--- src/rtl/mips_pkg.sv ---
// Shared MIPS datapath definitions: immediate-extension mode encoding,
// reused by the extender and the control FSM.
package mips_pkg;

    typedef logic [1:0] imm_mode_t;

    localparam imm_mode_t IMM_MODE_SIGN   = 2'b00;
    localparam imm_mode_t IMM_MODE_ZERO   = 2'b01;
    localparam imm_mode_t IMM_MODE_UPPER  = 2'b10;
    localparam imm_mode_t IMM_MODE_BRANCH = 2'b11;

endpackage

--- src/rtl/imm_extend_core.sv ---
// Pure combinational immediate extender: sign, zero, upper (LUI) and branch.
// Branch (sign-extend then <<2) exists only when IMM_EXTEND_BRANCH_EN is defined.
module imm_extend_core
    import mips_pkg::*;
#(
    parameter int IMM_W = 16,
    parameter int OUT_W = 32
) (
    input  logic [IMM_W-1:0] i_imm,
    input  imm_mode_t        i_mode,
    output logic [OUT_W-1:0] o_result
);

    logic [OUT_W-1:0] w_sext;
    logic [OUT_W-1:0] w_zext;
    logic [OUT_W-1:0] w_upper;

    assign w_sext  = {{(OUT_W-IMM_W){i_imm[IMM_W-1]}}, i_imm};
    assign w_zext  = {{(OUT_W-IMM_W){1'b0}}, i_imm};
    // Width is exactly OUT_W, so only the shifted-in low bits are zero.
    assign w_upper = {i_imm, {(OUT_W-IMM_W){1'b0}}};

`ifdef IMM_EXTEND_BRANCH_EN
    logic [OUT_W-1:0] w_branch;
    assign w_branch = {w_sext[OUT_W-3:0], 2'b00};
`endif

    always_comb begin
        o_result = w_sext;
        case (i_mode)
            IMM_MODE_ZERO:   o_result = w_zext;
            IMM_MODE_UPPER:  o_result = w_upper;
`ifdef IMM_EXTEND_BRANCH_EN
            IMM_MODE_BRANCH: o_result = w_branch;
`endif
            default:         o_result = w_sext;
        endcase
    end

endmodule

--- src/rtl/imm_extend_unit.sv ---
// Registered immediate extender with a 2-entry output FIFO and valid/ready on both sides.
// Optional macro IMM_EXTEND_BRANCH_EN enables mode 11 as a branch offset (sext << 2).
module imm_extend_unit
    import mips_pkg::*;
#(
    parameter int INSTR_W = 32,
    parameter int IMM_W   = 16,
    parameter int OUT_W   = 32
) (
    input  logic               clk,
    input  logic               rst_n,
    input  logic               in_valid,
    output logic               in_ready,
    input  logic [INSTR_W-1:0] instr_in,
    input  logic [1:0]         mode_in,
    output logic               out_valid,
    input  logic               out_ready,
    output logic [OUT_W-1:0]   imm_out,
    output logic [1:0]         out_mode
);

    // Handshake: a transfer happens on a rising edge where valid && ready;
    // valid and its payload stay stable until that edge, and ready never
    // depends combinationally on the opposite side's valid or ready.

    if (OUT_W < IMM_W + 2) begin : g_width_check
        $error("imm_extend_unit: OUT_W must be at least IMM_W+2");
    end

    logic [OUT_W-1:0] r_entry_imm  [2];
    imm_mode_t        r_entry_mode [2];
    logic             r_rd_ptr;
    logic             r_wr_ptr;
    logic [1:0]       r_count;

    logic [OUT_W-1:0] w_ext;
    logic             w_push;
    logic             w_pop;
    logic             w_unused_instr;

    // Only the low IMM_W bits feed the extender; the opcode/register fields are ignored.
    assign w_unused_instr = ^instr_in;

    imm_extend_core #(
        .IMM_W (IMM_W),
        .OUT_W (OUT_W)
    ) u_core (
        .i_imm    (instr_in[IMM_W-1:0]),
        .i_mode   (mode_in),
        .o_result (w_ext)
    );

    assign in_ready  = (r_count != 2'd2);
    assign out_valid = (r_count != 2'd0);
    assign imm_out   = r_entry_imm[r_rd_ptr];
    assign out_mode  = r_entry_mode[r_rd_ptr];

    assign w_push = in_valid && in_ready;
    assign w_pop  = out_valid && out_ready;

    always_ff @(posedge clk or negedge rst_n) begin
        if (!rst_n) begin
            for (int i = 0; i < 2; i++) begin
                r_entry_imm[i]  <= '0;
                r_entry_mode[i] <= IMM_MODE_SIGN;
            end
            r_rd_ptr <= 1'b0;
            r_wr_ptr <= 1'b0;
            r_count  <= 2'd0;
        end else begin
            // A push never targets the head slot while it is valid, so imm_out holds under stall.
            if (w_push) begin
                r_entry_imm[r_wr_ptr]  <= w_ext;
                r_entry_mode[r_wr_ptr] <= mode_in;
                r_wr_ptr               <= ~r_wr_ptr;
            end
            if (w_pop) begin
                r_rd_ptr <= ~r_rd_ptr;
            end
            case ({w_push, w_pop})
                2'b10:   r_count <= r_count + 2'd1;
                2'b01:   r_count <= r_count - 2'd1;
                default: r_count <= r_count;
            endcase
        end
    end

    a_no_push_when_full: assert property (@(posedge clk) disable iff (!rst_n)
        !(w_push && (r_count == 2'd2)));

    a_no_pop_when_empty: assert property (@(posedge clk) disable iff (!rst_n)
        !(w_pop && (r_count == 2'd0)));

endmodule

--- config.mk ---
export PLATFORM = ihp-sg13g2
export DESIGN_NAME = imm_extend_unit
export DESIGN_NICKNAME = d
export VERILOG_FILES = /design/src/rtl/mips_pkg.sv /design/src/rtl/imm_extend_core.sv /design/src/rtl/imm_extend_unit.sv
export SDC_FILE = /design/constraint.sdc
export NUM_CORES = 1
export LEC_CHECK = 0
export BUFFER_PORTS_ARGS = -buffer_cell sg13g2_buf_4
export CORE_ASPECT_RATIO = 1.2
export CORE_MARGIN = 35
export CORE_UTILIZATION = 40
export DETAILED_ROUTE_END_ITERATION = 8
export GPL_TIMING_DRIVEN = 0
export PLACE_DENSITY_LB_ADDON = 0.2
export SLEW_MARGIN = 30
export SYNTH_ARGS = -nofsm -noshare
export SYNTH_HDL_FRONTEND = slang
export SYNTH_SLANG_ARGS = --single-unit
--- constraint.sdc ---
create_clock -name clk -period 1 [get_ports clk]
set_input_delay 0.1 -clock clk [delete_from_list [all_inputs] [get_ports clk]]
set_output_delay 0.1 -clock clk [all_outputs]
set_load 0.005 [all_outputs]
==> flow_summary.toml, run 1 <==
[outcome]
status = "finished with violations"
violations = "fanout limit, setup timing"

[sta]
skew_ns = 0.002399
fin_ws_ns = -0.1078
fmax_mhz = 902.7
tightest_slew_ns = 0.3026
min_period_over_period_pct = 110.8
fin_crit_ns = 1.108
max-slew-margin-rel_pct = 87.93
setup_viol = 34
hold_viol_final = 0
fanout_violations = 1
rsz0062_at_grt = "yes"
finalSetupTns_ns = -3.005
slew_violations = 0

[layout]
final_layout_size_suffix_gt1_share_pct = 29.04
final_cell_mix = "mux2_1, dfrbpq_1, buf_4"
diodes = 0
fillers = 821
stdcell_area_um2 = 8537
num-nets-final = 428
multi_input_area_um2 = 2544
layout_commonest_cell = "mux2_1"
seq_area_um2 = 3533
stdcell_count = 396
syn_to_final_growth_pct = 32.35

[clock_network]
cts_root_buf = "buf_4"
numCtsBuffers = 17
clockBufferDepth = 2
cts_tree = "done"
cts.sinks = 72
worstSkewPairLatency_ns = 0.33
clk_pin_slew_ns = 0.03
htreeDepth = 4

[die]
coreArea_um2 = 15740
die_h_um = 209.1
fp.dieArea_um2 = 38880
row_count = 36
dieWidth_um = 185.9
initial_core_util_pct = 40.98
taps = 0
io_pins = 74

[detailed_routing]
drc = 0
first_pass_iters = 5
viasPerCell = 5.944
finalWirelength_um = 13410
drt_iter0_drc = 103
wl_per_cell_um = 33.87
antenna_left = 0
vias = 2354

[yosys]
synthCells = 264
yosys_warnings = 1
syn_nets = 302
syn_area_per_cell_um2 = 24.43
ys_ff_latch = 72
synth_area_um2 = 6450
ys_types = 23
ys_seq_area_share_pct = 54.68

[pwr]
power_density_nw_per_um2 = 1561
power.leakage_nw = 534.0
finalPower_w = 0.01333
vdd_drop_max_mv = 15.13

[grt]
grtUsageTotal_pct = 4.673
antenna_found_initial = 0
grt_pass1_wl_um = 19630
grt_max_degree = 17
grt_pass1_vias = 2599
grt-ovfl-total = 0

[job]
maxCapViolCount = 0

[placed_design]
gp_congestion = 0.5211
port_buffers = 57
dpl.hpwl_um = 10280
dpl_worst_slack_ns = -0.2747
place_inst = 348
place_area_um2 = 7474

[critical_path]
worst-path-max-fanout = 8
timing.setup.critical_path_class = "flip-flop to primary output"
rrSetupSlack_ns = 0.02
startpoint_type = "flip-flop"
critical_path_arrival_ns = 1.01
end_kind = "primary output"
worstPathRequired_ns = 0.90

[hold_path]
hp-class = "input port to flip-flop"
what timing repair did:
| item | in CTS | in global routing |
|---|---|---|
| pin swaps | 1 | 1 |
| endpoints found under the hold margin | 4 | 0 |
| hold buffers | 2 | 0 |
| endpoints found under the setup margin | 82 | 84 |
| resized for setup | 39 | 10 |
| setup buffers | 13 | 9 |
routing by layer:
| layer | wire length (um) | GRT usage, % |
|---|---|---|
| Metal3 | 6148 | 7.947 |
| Metal4 | 163 | 0 |
| Metal2 | 7099 | 10.99 |
| Metal5 | 0 | 0 |
registers in the layout, summed over array words and instances (netlist names):
register / cells
r_count: 2
r_entry_imm: 64
r_entry_mode: 4
r_rd_ptr: 1
r_wr_ptr: 1
final cells by class:
cell class                      instances  share of cell area (%)
Timing Repair Buffer                  108                   18.66
Buffer                                 18                   4.761
Clock buffer                           17                   4.591
Inverter                                4                  0.2976
Clock inverter                          8                  0.5101
Sequential cell                        72                   41.38
Multi-Input combinational cell        169                   29.80
cells in the mapped netlist (all sizes together):
master	instances	area, um^2
a21oi	4	36.29
and2	18	163.3
and3	1	12.70
buf	19	361.1
dfrbpq	72	3527
inv	4	25.40
mux2	102	1851
nand2	2	14.52
nand2b	1	14.52
nand3b	15	190.5
nor2	1	7.258
nor2b	2	21.77
nor3	1	9.072
o21ai	18	163.3
or2	1	9.072
xnor2	2	29.03
xor2	1	14.52
cell families after synthesis:
group / Yosys count / synth area share, %
muxes: 102 / 28.69
DFF: 72 / 54.68
and+or+nand+nor: 42 / 6.864
buffers and inverters: 23 / 5.992
AOI/OAI and AO/OA: 22 / 3.094
xor gates and xnor gates: 3 / 0.6751
critical path, cell delays in order, from the launching register on:
cell	delay, ns
dfrbpq_2	0.25
buf_8	0.11
buf_16	0.07
mux2_1	0.17
buf_4	0.09
path summary, 6_finish.rpt:
path / startpoint / endpoint / cells past startpoint
min in group asynchronous: rst_n / r_wr_ptr / 2
max reg2reg: r_count[1] / r_entry_imm[13] / 7
max: r_rd_ptr / imm_out[29] / 4
min reg2reg: r_wr_ptr / r_wr_ptr / 1
max in group asynchronous: rst_n / r_entry_imm[33] / 4
min: in_valid / r_count[0] / 4
stage by stage:
stage / hold WS [ns] / utilization [%]
4_1_cts: 0.008963 / 53.12
3_5_place_dp: 0.2890 / 47.48
3_3_place_gp: 0.2763 / 46.23
5_1_grt: 0.002664 / 54.23
2_1_floorplan: 0.1814 / -
6_report: 0.02307 / 54.23
power by group:
group | internal (W) | switching [W]
clock network | 0.00123 | 0.000816
logic | 0.00351 | 0.00148
registers | 0.00582 | 0.000475
Note: power is estimated with default switching activity, not from simulation.
==> run 2: changes to the inputs <==
--- a/config.mk
+++ b/config.mk
@@ -5,6 +5,7 @@
 export SDC_FILE = /design/constraint.sdc
 export NUM_CORES = 1
 export LEC_CHECK = 0
+export ABC_AREA = 1
 export BUFFER_PORTS_ARGS = -buffer_cell sg13g2_buf_4
 export CORE_ASPECT_RATIO = 1.2
 export CORE_MARGIN = 35
==> run 2 against run 1 <==
Net effect:
- the flow still finishes with violations (fanout limit, setup timing)
- synthesized area rose by 0.70%
- synthesized cell count rose by 40%
- final area rose by 6.8%
- register-to-register slack barely moved
- largest cell class unchanged
==> flow_summary.toml, run 2 <==
[grt]
grt_pass1_wl_um = 22390
grt-ovfl-total = 0
grtUsageTotal_pct = 5.269
antenna_found_initial = 0
grt_max_degree = 17
grt_pass1_vias = 3176

[layout]
syn_to_final_growth_pct = 40.31
diodes = 0
stdcell_count = 515
multi_input_area_um2 = 2491
layout_commonest_cell = "nand2_1"
reg_top3 = "r_entry_imm: 64 flops, r_entry_mode: 4 flops, r_count: 2 flops"
final_cell_mix = "nand2_1, dfrbpq_1, buf_4"
seq_area_um2 = 3531
fillers = 860
num-nets-final = 547
largest-register = "r_entry_imm"
largest_reg_flops = 64
final_layout_size_suffix_gt1_share_pct = 28.93

[die]
row_count = 36
dieWidth_um = 186.3
die_h_um = 209.6
initial_core_util_pct = 41.09
fp.dieArea_um2 = 39050
io_pins = 74
taps = 0
coreArea_um2 = 15810

[sta]
max-slew-margin-rel_pct = 89.93
slew_violations = 0
hold_viol_final = 0
fmax_mhz = 884.4
skew_ns = 0.002401
rsz0062_at_grt = "yes"
fin_ws_ns = -0.1307
setup_viol = 34
fin_crit_ns = 1.131
tightest_slew_ns = 0.2525
min_period_over_period_pct = 113.1
fanout_violations = 1

[critical_path]
end_kind = "primary output"
crit_path_start = "r_rd_ptr"
r2r_cells = 11
worstPathRequired_ns = 0.90
critical_path_arrival_ns = 1.03
startpoint_type = "flip-flop"
r2r_start = "r_count[0]"
rrSetupSlack_ns = 0.02
timing.rr.end = "r_entry_imm[63]"
timing.setup.critical_path_class = "flip-flop to primary output"
worst-path-max-fanout = 8

[detailed_routing]
drc = 0
wl_metal4_um = 299
antenna_left = 0
wl_per_cell_um = 29.40
vias = 2925
finalWirelength_um = 15140
routedLengthmetal2_um = 8700
wl_metal3_um = 6141
viasPerCell = 5.680
drt_iter0_drc = 106
first_pass_iters = 4

[yosys]
synth_area_um2 = 6496
synth_area_leaders = "dfrbpq_1, nand2_1, mux2_1, o21ai_1, buf_8"
synthCells = 369
syn_nets = 407
yosys.cell_count.top_type = "nand2_1"
synth_top_area_share_pct = 54.30
ys_seq_area_share_pct = 54.30
synth_commonest_cells = "nand2_1, dfrbpq_1, o21ai_1, mux2_1, nand2_2"
yosys_warnings = 1
syn_area_per_cell_um2 = 17.60
synth_top_area_cell = "dfrbpq_1"
ys_types = 19
synth-main-ff-cell = "dfrbpq_1"
ys_ff_latch = 72

[job]
maxCapViolCount = 0

[pwr]
vdd_drop_max_mv = 42.53
power.leakage_nw = 500.9
power_density_nw_per_um2 = 1473

[hold_path]
hold_start = "mode_in[0]"
min_to = "r_entry_imm[31]"
hold_depth = 4
hp-class = "input port to flip-flop"

[clock_network]
htreeDepth = 4
cts_tree = "done"
numCtsBuffers = 17
worstSkewPairLatency_ns = 0.34
cts.sinks = 72
clk_pin_slew_ns = 0.03
cts_root_buf = "buf_4"
clockBufferDepth = 2

[outcome]
status = "finished with violations"
violations = "fanout limit, setup timing"

[placed_design]
gp_congestion = 0.5012
dpl.hpwl_um = 11350
place_inst = 458
port_buffers = 57
dpl_worst_slack_ns = -0.4849
[run 2: through the flow]
step                power [W]  utilization (%)  area, um^2  hold WS, ns  TNS [ns]
CTS                   0.01312            55.58        8785      0.03957    -4.027
global placement     0.009984            46.33        7323       0.2763         0
detailed placement    0.01025            47.80        7555       0.2806    -29.04
global route          0.01413            57.66        9114      0.05631    -5.841
floorplan            0.008181                -        6496       0.1970         0
finish                0.01342            57.66        9114      0.08768    -3.529
[run 2: worst max path at each step]
stage / end / slack [ns] / depth (start not counted)
6_report: imm_out[30] / -0.13 / 5
5_1_grt: imm_out[5] / -0.20 / 5
4_1_cts: imm_out[10] / -0.15 / 5
3_5_place_dp: r_entry_imm[30] / -0.48 / 11
3_3_place_gp: imm_out[22] / 0.04 / 4
2_1_floorplan: r_entry_imm[29] / 0.21 / 10
[run 2: cell type report]
type	count	share of cell area, %
multi-input cells	265	27.33
inverters	10	0.9954
flip-flops and latches	72	38.74
clock inverters	8	0.4778
clock buffers	17	4.300
repair buffers	123	21.92
plain buffers	20	6.231
[run 2: repair_timing]
action                                  CTS  global route
gates resized for setup                  64            28
hold endpoints to repair                 41             0
setup buffers                             3            11
endpoints found under the setup margin  103            89
hold buffers                             20             0
pin swaps                                 3            10
[run 2: critical path, cell delays in order (launching register included)]
cell      delay (ns)
dfrbpq_1        0.19
buf_8           0.09
buf_8           0.08
buf_16          0.08
mux2_1          0.16
buf_4           0.09
[run 2: per-layer routing]
metal / share of wire, % / global-route usage (%)
Metal2: 57 / 13.90
Metal3: 41 / 7.732
Metal4: 2.0 / 0
Metal5: 0 / 0
[run 2: logic make-up after synthesis]
kind of cell           count (synthesis)  synth area share (%)
buffers and inverters                 32                 8.017
AO/OA/AOI/OAI                         40                 5.587
AND/OR/NAND/NOR                      188                 21.93
multiplexers                          34                 9.497
flip-flops                            72                 54.30
XOR/XNOR                               3                0.6704
[run 2: report_power, final]
part / switching (W) / total, W / internal [W]
sequential: 0.000396 / 0.00602 / 0.00562
combinational: 0.00204 / 0.00539 / 0.00335
clock: 0.000785 / 0.00202 / 0.00123
total: 0.00322 / 0.0134 / 0.0102
==> run 3: changes to the inputs <==
--- a/config.mk
+++ b/config.mk
@@ -8,12 +8,11 @@
 export ABC_AREA = 1
 export BUFFER_PORTS_ARGS = -buffer_cell sg13g2_buf_4
 export CORE_ASPECT_RATIO = 1.2
-export CORE_MARGIN = 35
+export CORE_MARGIN = 22
 export CORE_UTILIZATION = 40
 export DETAILED_ROUTE_END_ITERATION = 8
 export GPL_TIMING_DRIVEN = 0
 export PLACE_DENSITY_LB_ADDON = 0.2
-export SLEW_MARGIN = 30
 export SYNTH_ARGS = -nofsm -noshare
 export SYNTH_HDL_FRONTEND = slang
 export SYNTH_SLANG_ARGS = --single-unit
==> run 3 against run 2 <==
Net effect:
- the run still ends with fanout limit, setup timing unresolved
- worst hold slack better by 0.0039 ns
- final area up 3.8%
- cell count up 0.19%
- first-iteration DRC count up 26%
- global-route usage up 1.5 points
- critical path depth unchanged
- non-clock buffer count up 1
- critical endpoint unchanged
==> flow_summary.toml, run 3 (synthesis results as in run 2) <==
[detailed_routing]
drc = 0
drt_iter0_drc = 134
viasPerCell = 5.833
wl_metal3_um = 5947
vias = 3010
finalWirelength_um = 14780
antenna_left = 0
routedLengthmetal2_um = 8299
wl_metal4_um = 534
first_pass_iters = 5
wl_per_cell_um = 28.65

[placed_design]
port_buffers = 57
gp_congestion = 0.5014
place_inst = 458
dpl_worst_slack_ns = -0.4886
place_area_um2 = 7555
dpl.hpwl_um = 10550

[clock_network]
worstSkewPairLatency_ns = 0.33
htreeDepth = 4
clockBufferDepth = 2
numCtsBuffers = 17
cts_root_buf = "buf_4"
cts_tree = "done"
cts.sinks = 72
clk_pin_slew_ns = 0.03

[grt]
grt-ovfl-total = 0
grt_pass1_wl_um = 21410
antenna_found_initial = 0
grt_max_degree = 17
grtUsageTotal_pct = 6.752
grt_pass1_vias = 3117

[pwr]
vdd_drop_max_mv = 19.04
combPwrFrac_pct = 41.6
intPower_w = 0.01052
power_density_nw_per_um2 = 1462
p_clk_share_pct = 14.6
switching_share_pct = 23.93
p_switching_w = 0.003309
p_seq_share_pct = 43.8
power.leakage_nw = 495.9
finalPower_w = 0.01383

[die]
io_pins = 74
fp.dieArea_um2 = 29440
row_count = 36
die_h_um = 183.6
taps = 0
dieWidth_um = 160.3
coreArea_um2 = 15810
initial_core_util_pct = 41.09

[sta]
fmax_mhz = 892.6
slew_violations = 0
tightest_slew_ns = 0.2594
setup_viol = 36
fanout_violations = 1
fin_crit_ns = 1.120
max-slew-margin-rel_pct = 89.66
hold_viol_final = 0
skew_ns = 0.001441
rsz0062_at_grt = "yes"
fin_ws_ns = -0.1203
finalSetupTns_ns = -2.966
min_period_over_period_pct = 112.0

[layout]
final_layout_size_suffix_gt1_share_pct = 32.75
diodes = 0
largest-register = "r_entry_imm"
stdcell_count = 516
num-nets-final = 548
reg_top3 = "r_entry_imm: 64 flops, r_entry_mode: 4 flops, r_count: 2 flops"
syn_to_final_growth_pct = 45.61
largest_reg_flops = 64
final_cell_mix = "nand2_1, dfrbpq_1, buf_4"
stdcell_area_um2 = 9458
fillers = 798
layout_commonest_cell = "nand2_1"

[critical_path]
startpoint_type = "flip-flop"
worstPathRequired_ns = 0.90
worst-path-max-fanout = 8
timing.setup.critical_path_class = "flip-flop to primary output"
end_kind = "primary output"
critical_path_arrival_ns = 1.02

[hold_path]
hp-class = "input port to flip-flop"

[outcome]
violations = "fanout limit, setup timing"
status = "finished with violations"

[job]
maxCapViolCount = 0
[run 3: per-stage QoR]
step,hold WS (ns),util [%]
2_1_floorplan,0.1970,-
3_3_place_gp,0.2765,46.33
5_1_grt,0.08543,59.84
6_report,0.09159,59.84
3_5_place_dp,0.2808,47.80
4_1_cts,0.06575,55.62
[run 3: layout make-up]
| class | instances | area [um^2] | area share (%) |
|---|---|---|---|
| buffer | 19 | 640.5 | 6.772 |
| sequential | 72 | 3531 | 37.33 |
| clock buffer | 17 | 391.9 | 4.143 |
| multi-input combinational | 265 | 2556 | 27.03 |
| inverter | 10 | 90.72 | 0.9591 |
| timing repair buffer | 125 | 2205 | 23.31 |
| clock inverter | 8 | 43.55 | 0.4604 |
[run 3: power by group through the flow]
stage / Combinational [W] / Sequential, W / Clock [W]
2_1_floorplan: 0.00225 / 0.00593 / 0
3_3_place_gp: 0.00392 / 0.00599 / 0
3_5_place_dp: 0.00411 / 0.00604 / 0
4_1_cts: 0.00498 / 0.00601 / 0.00204
5_1_grt: 0.00618 / 0.00615 / 0.00217
6_report: 0.00575 / 0.00606 / 0.00202
[run 3: final timing paths]
| path | from | endpoint | slack, ns | cells after the start |
|---|---|---|---|---|
| max | r_rd_ptr | imm_out[30] | -0.12 | 5 |
| min | mode_in[0] | r_entry_imm[63] | 0.09 | 4 |
| max reg2reg | r_count[0] | r_entry_mode[3] | -0.02 | 10 |
| min reg2reg | r_entry_imm[36] | r_entry_imm[36] | 0.29 | 2 |
| max in group asynchronous | rst_n | r_entry_imm[30] | 0.26 | 4 |
| min in group asynchronous | rst_n | r_rd_ptr | 0.36 | 3 |
[run 3: what timing repair did]
action,in CTS,in global routing
endpoints found under the hold margin,42,0
resized for setup,64,66
hold buffers,20,0
setup buffers,5,12
pin swaps,7,37
setup endpoints to repair,103,90
[run 3: per-layer routing]
layer / share of wire, % / track usage (%)
Metal5: 0 / 0
Metal4: 3.6 / 0.1561
Metal3: 40 / 10.06
Metal2: 56 / 17.76
[run 3: worst max-delay path: stages, from the launching register on]
cell,delay [ns]
dfrbpq_2,0.19
buf_8,0.08
buf_8,0.08
buf_16,0.08
mux2_1,0.17
buf_4,0.09
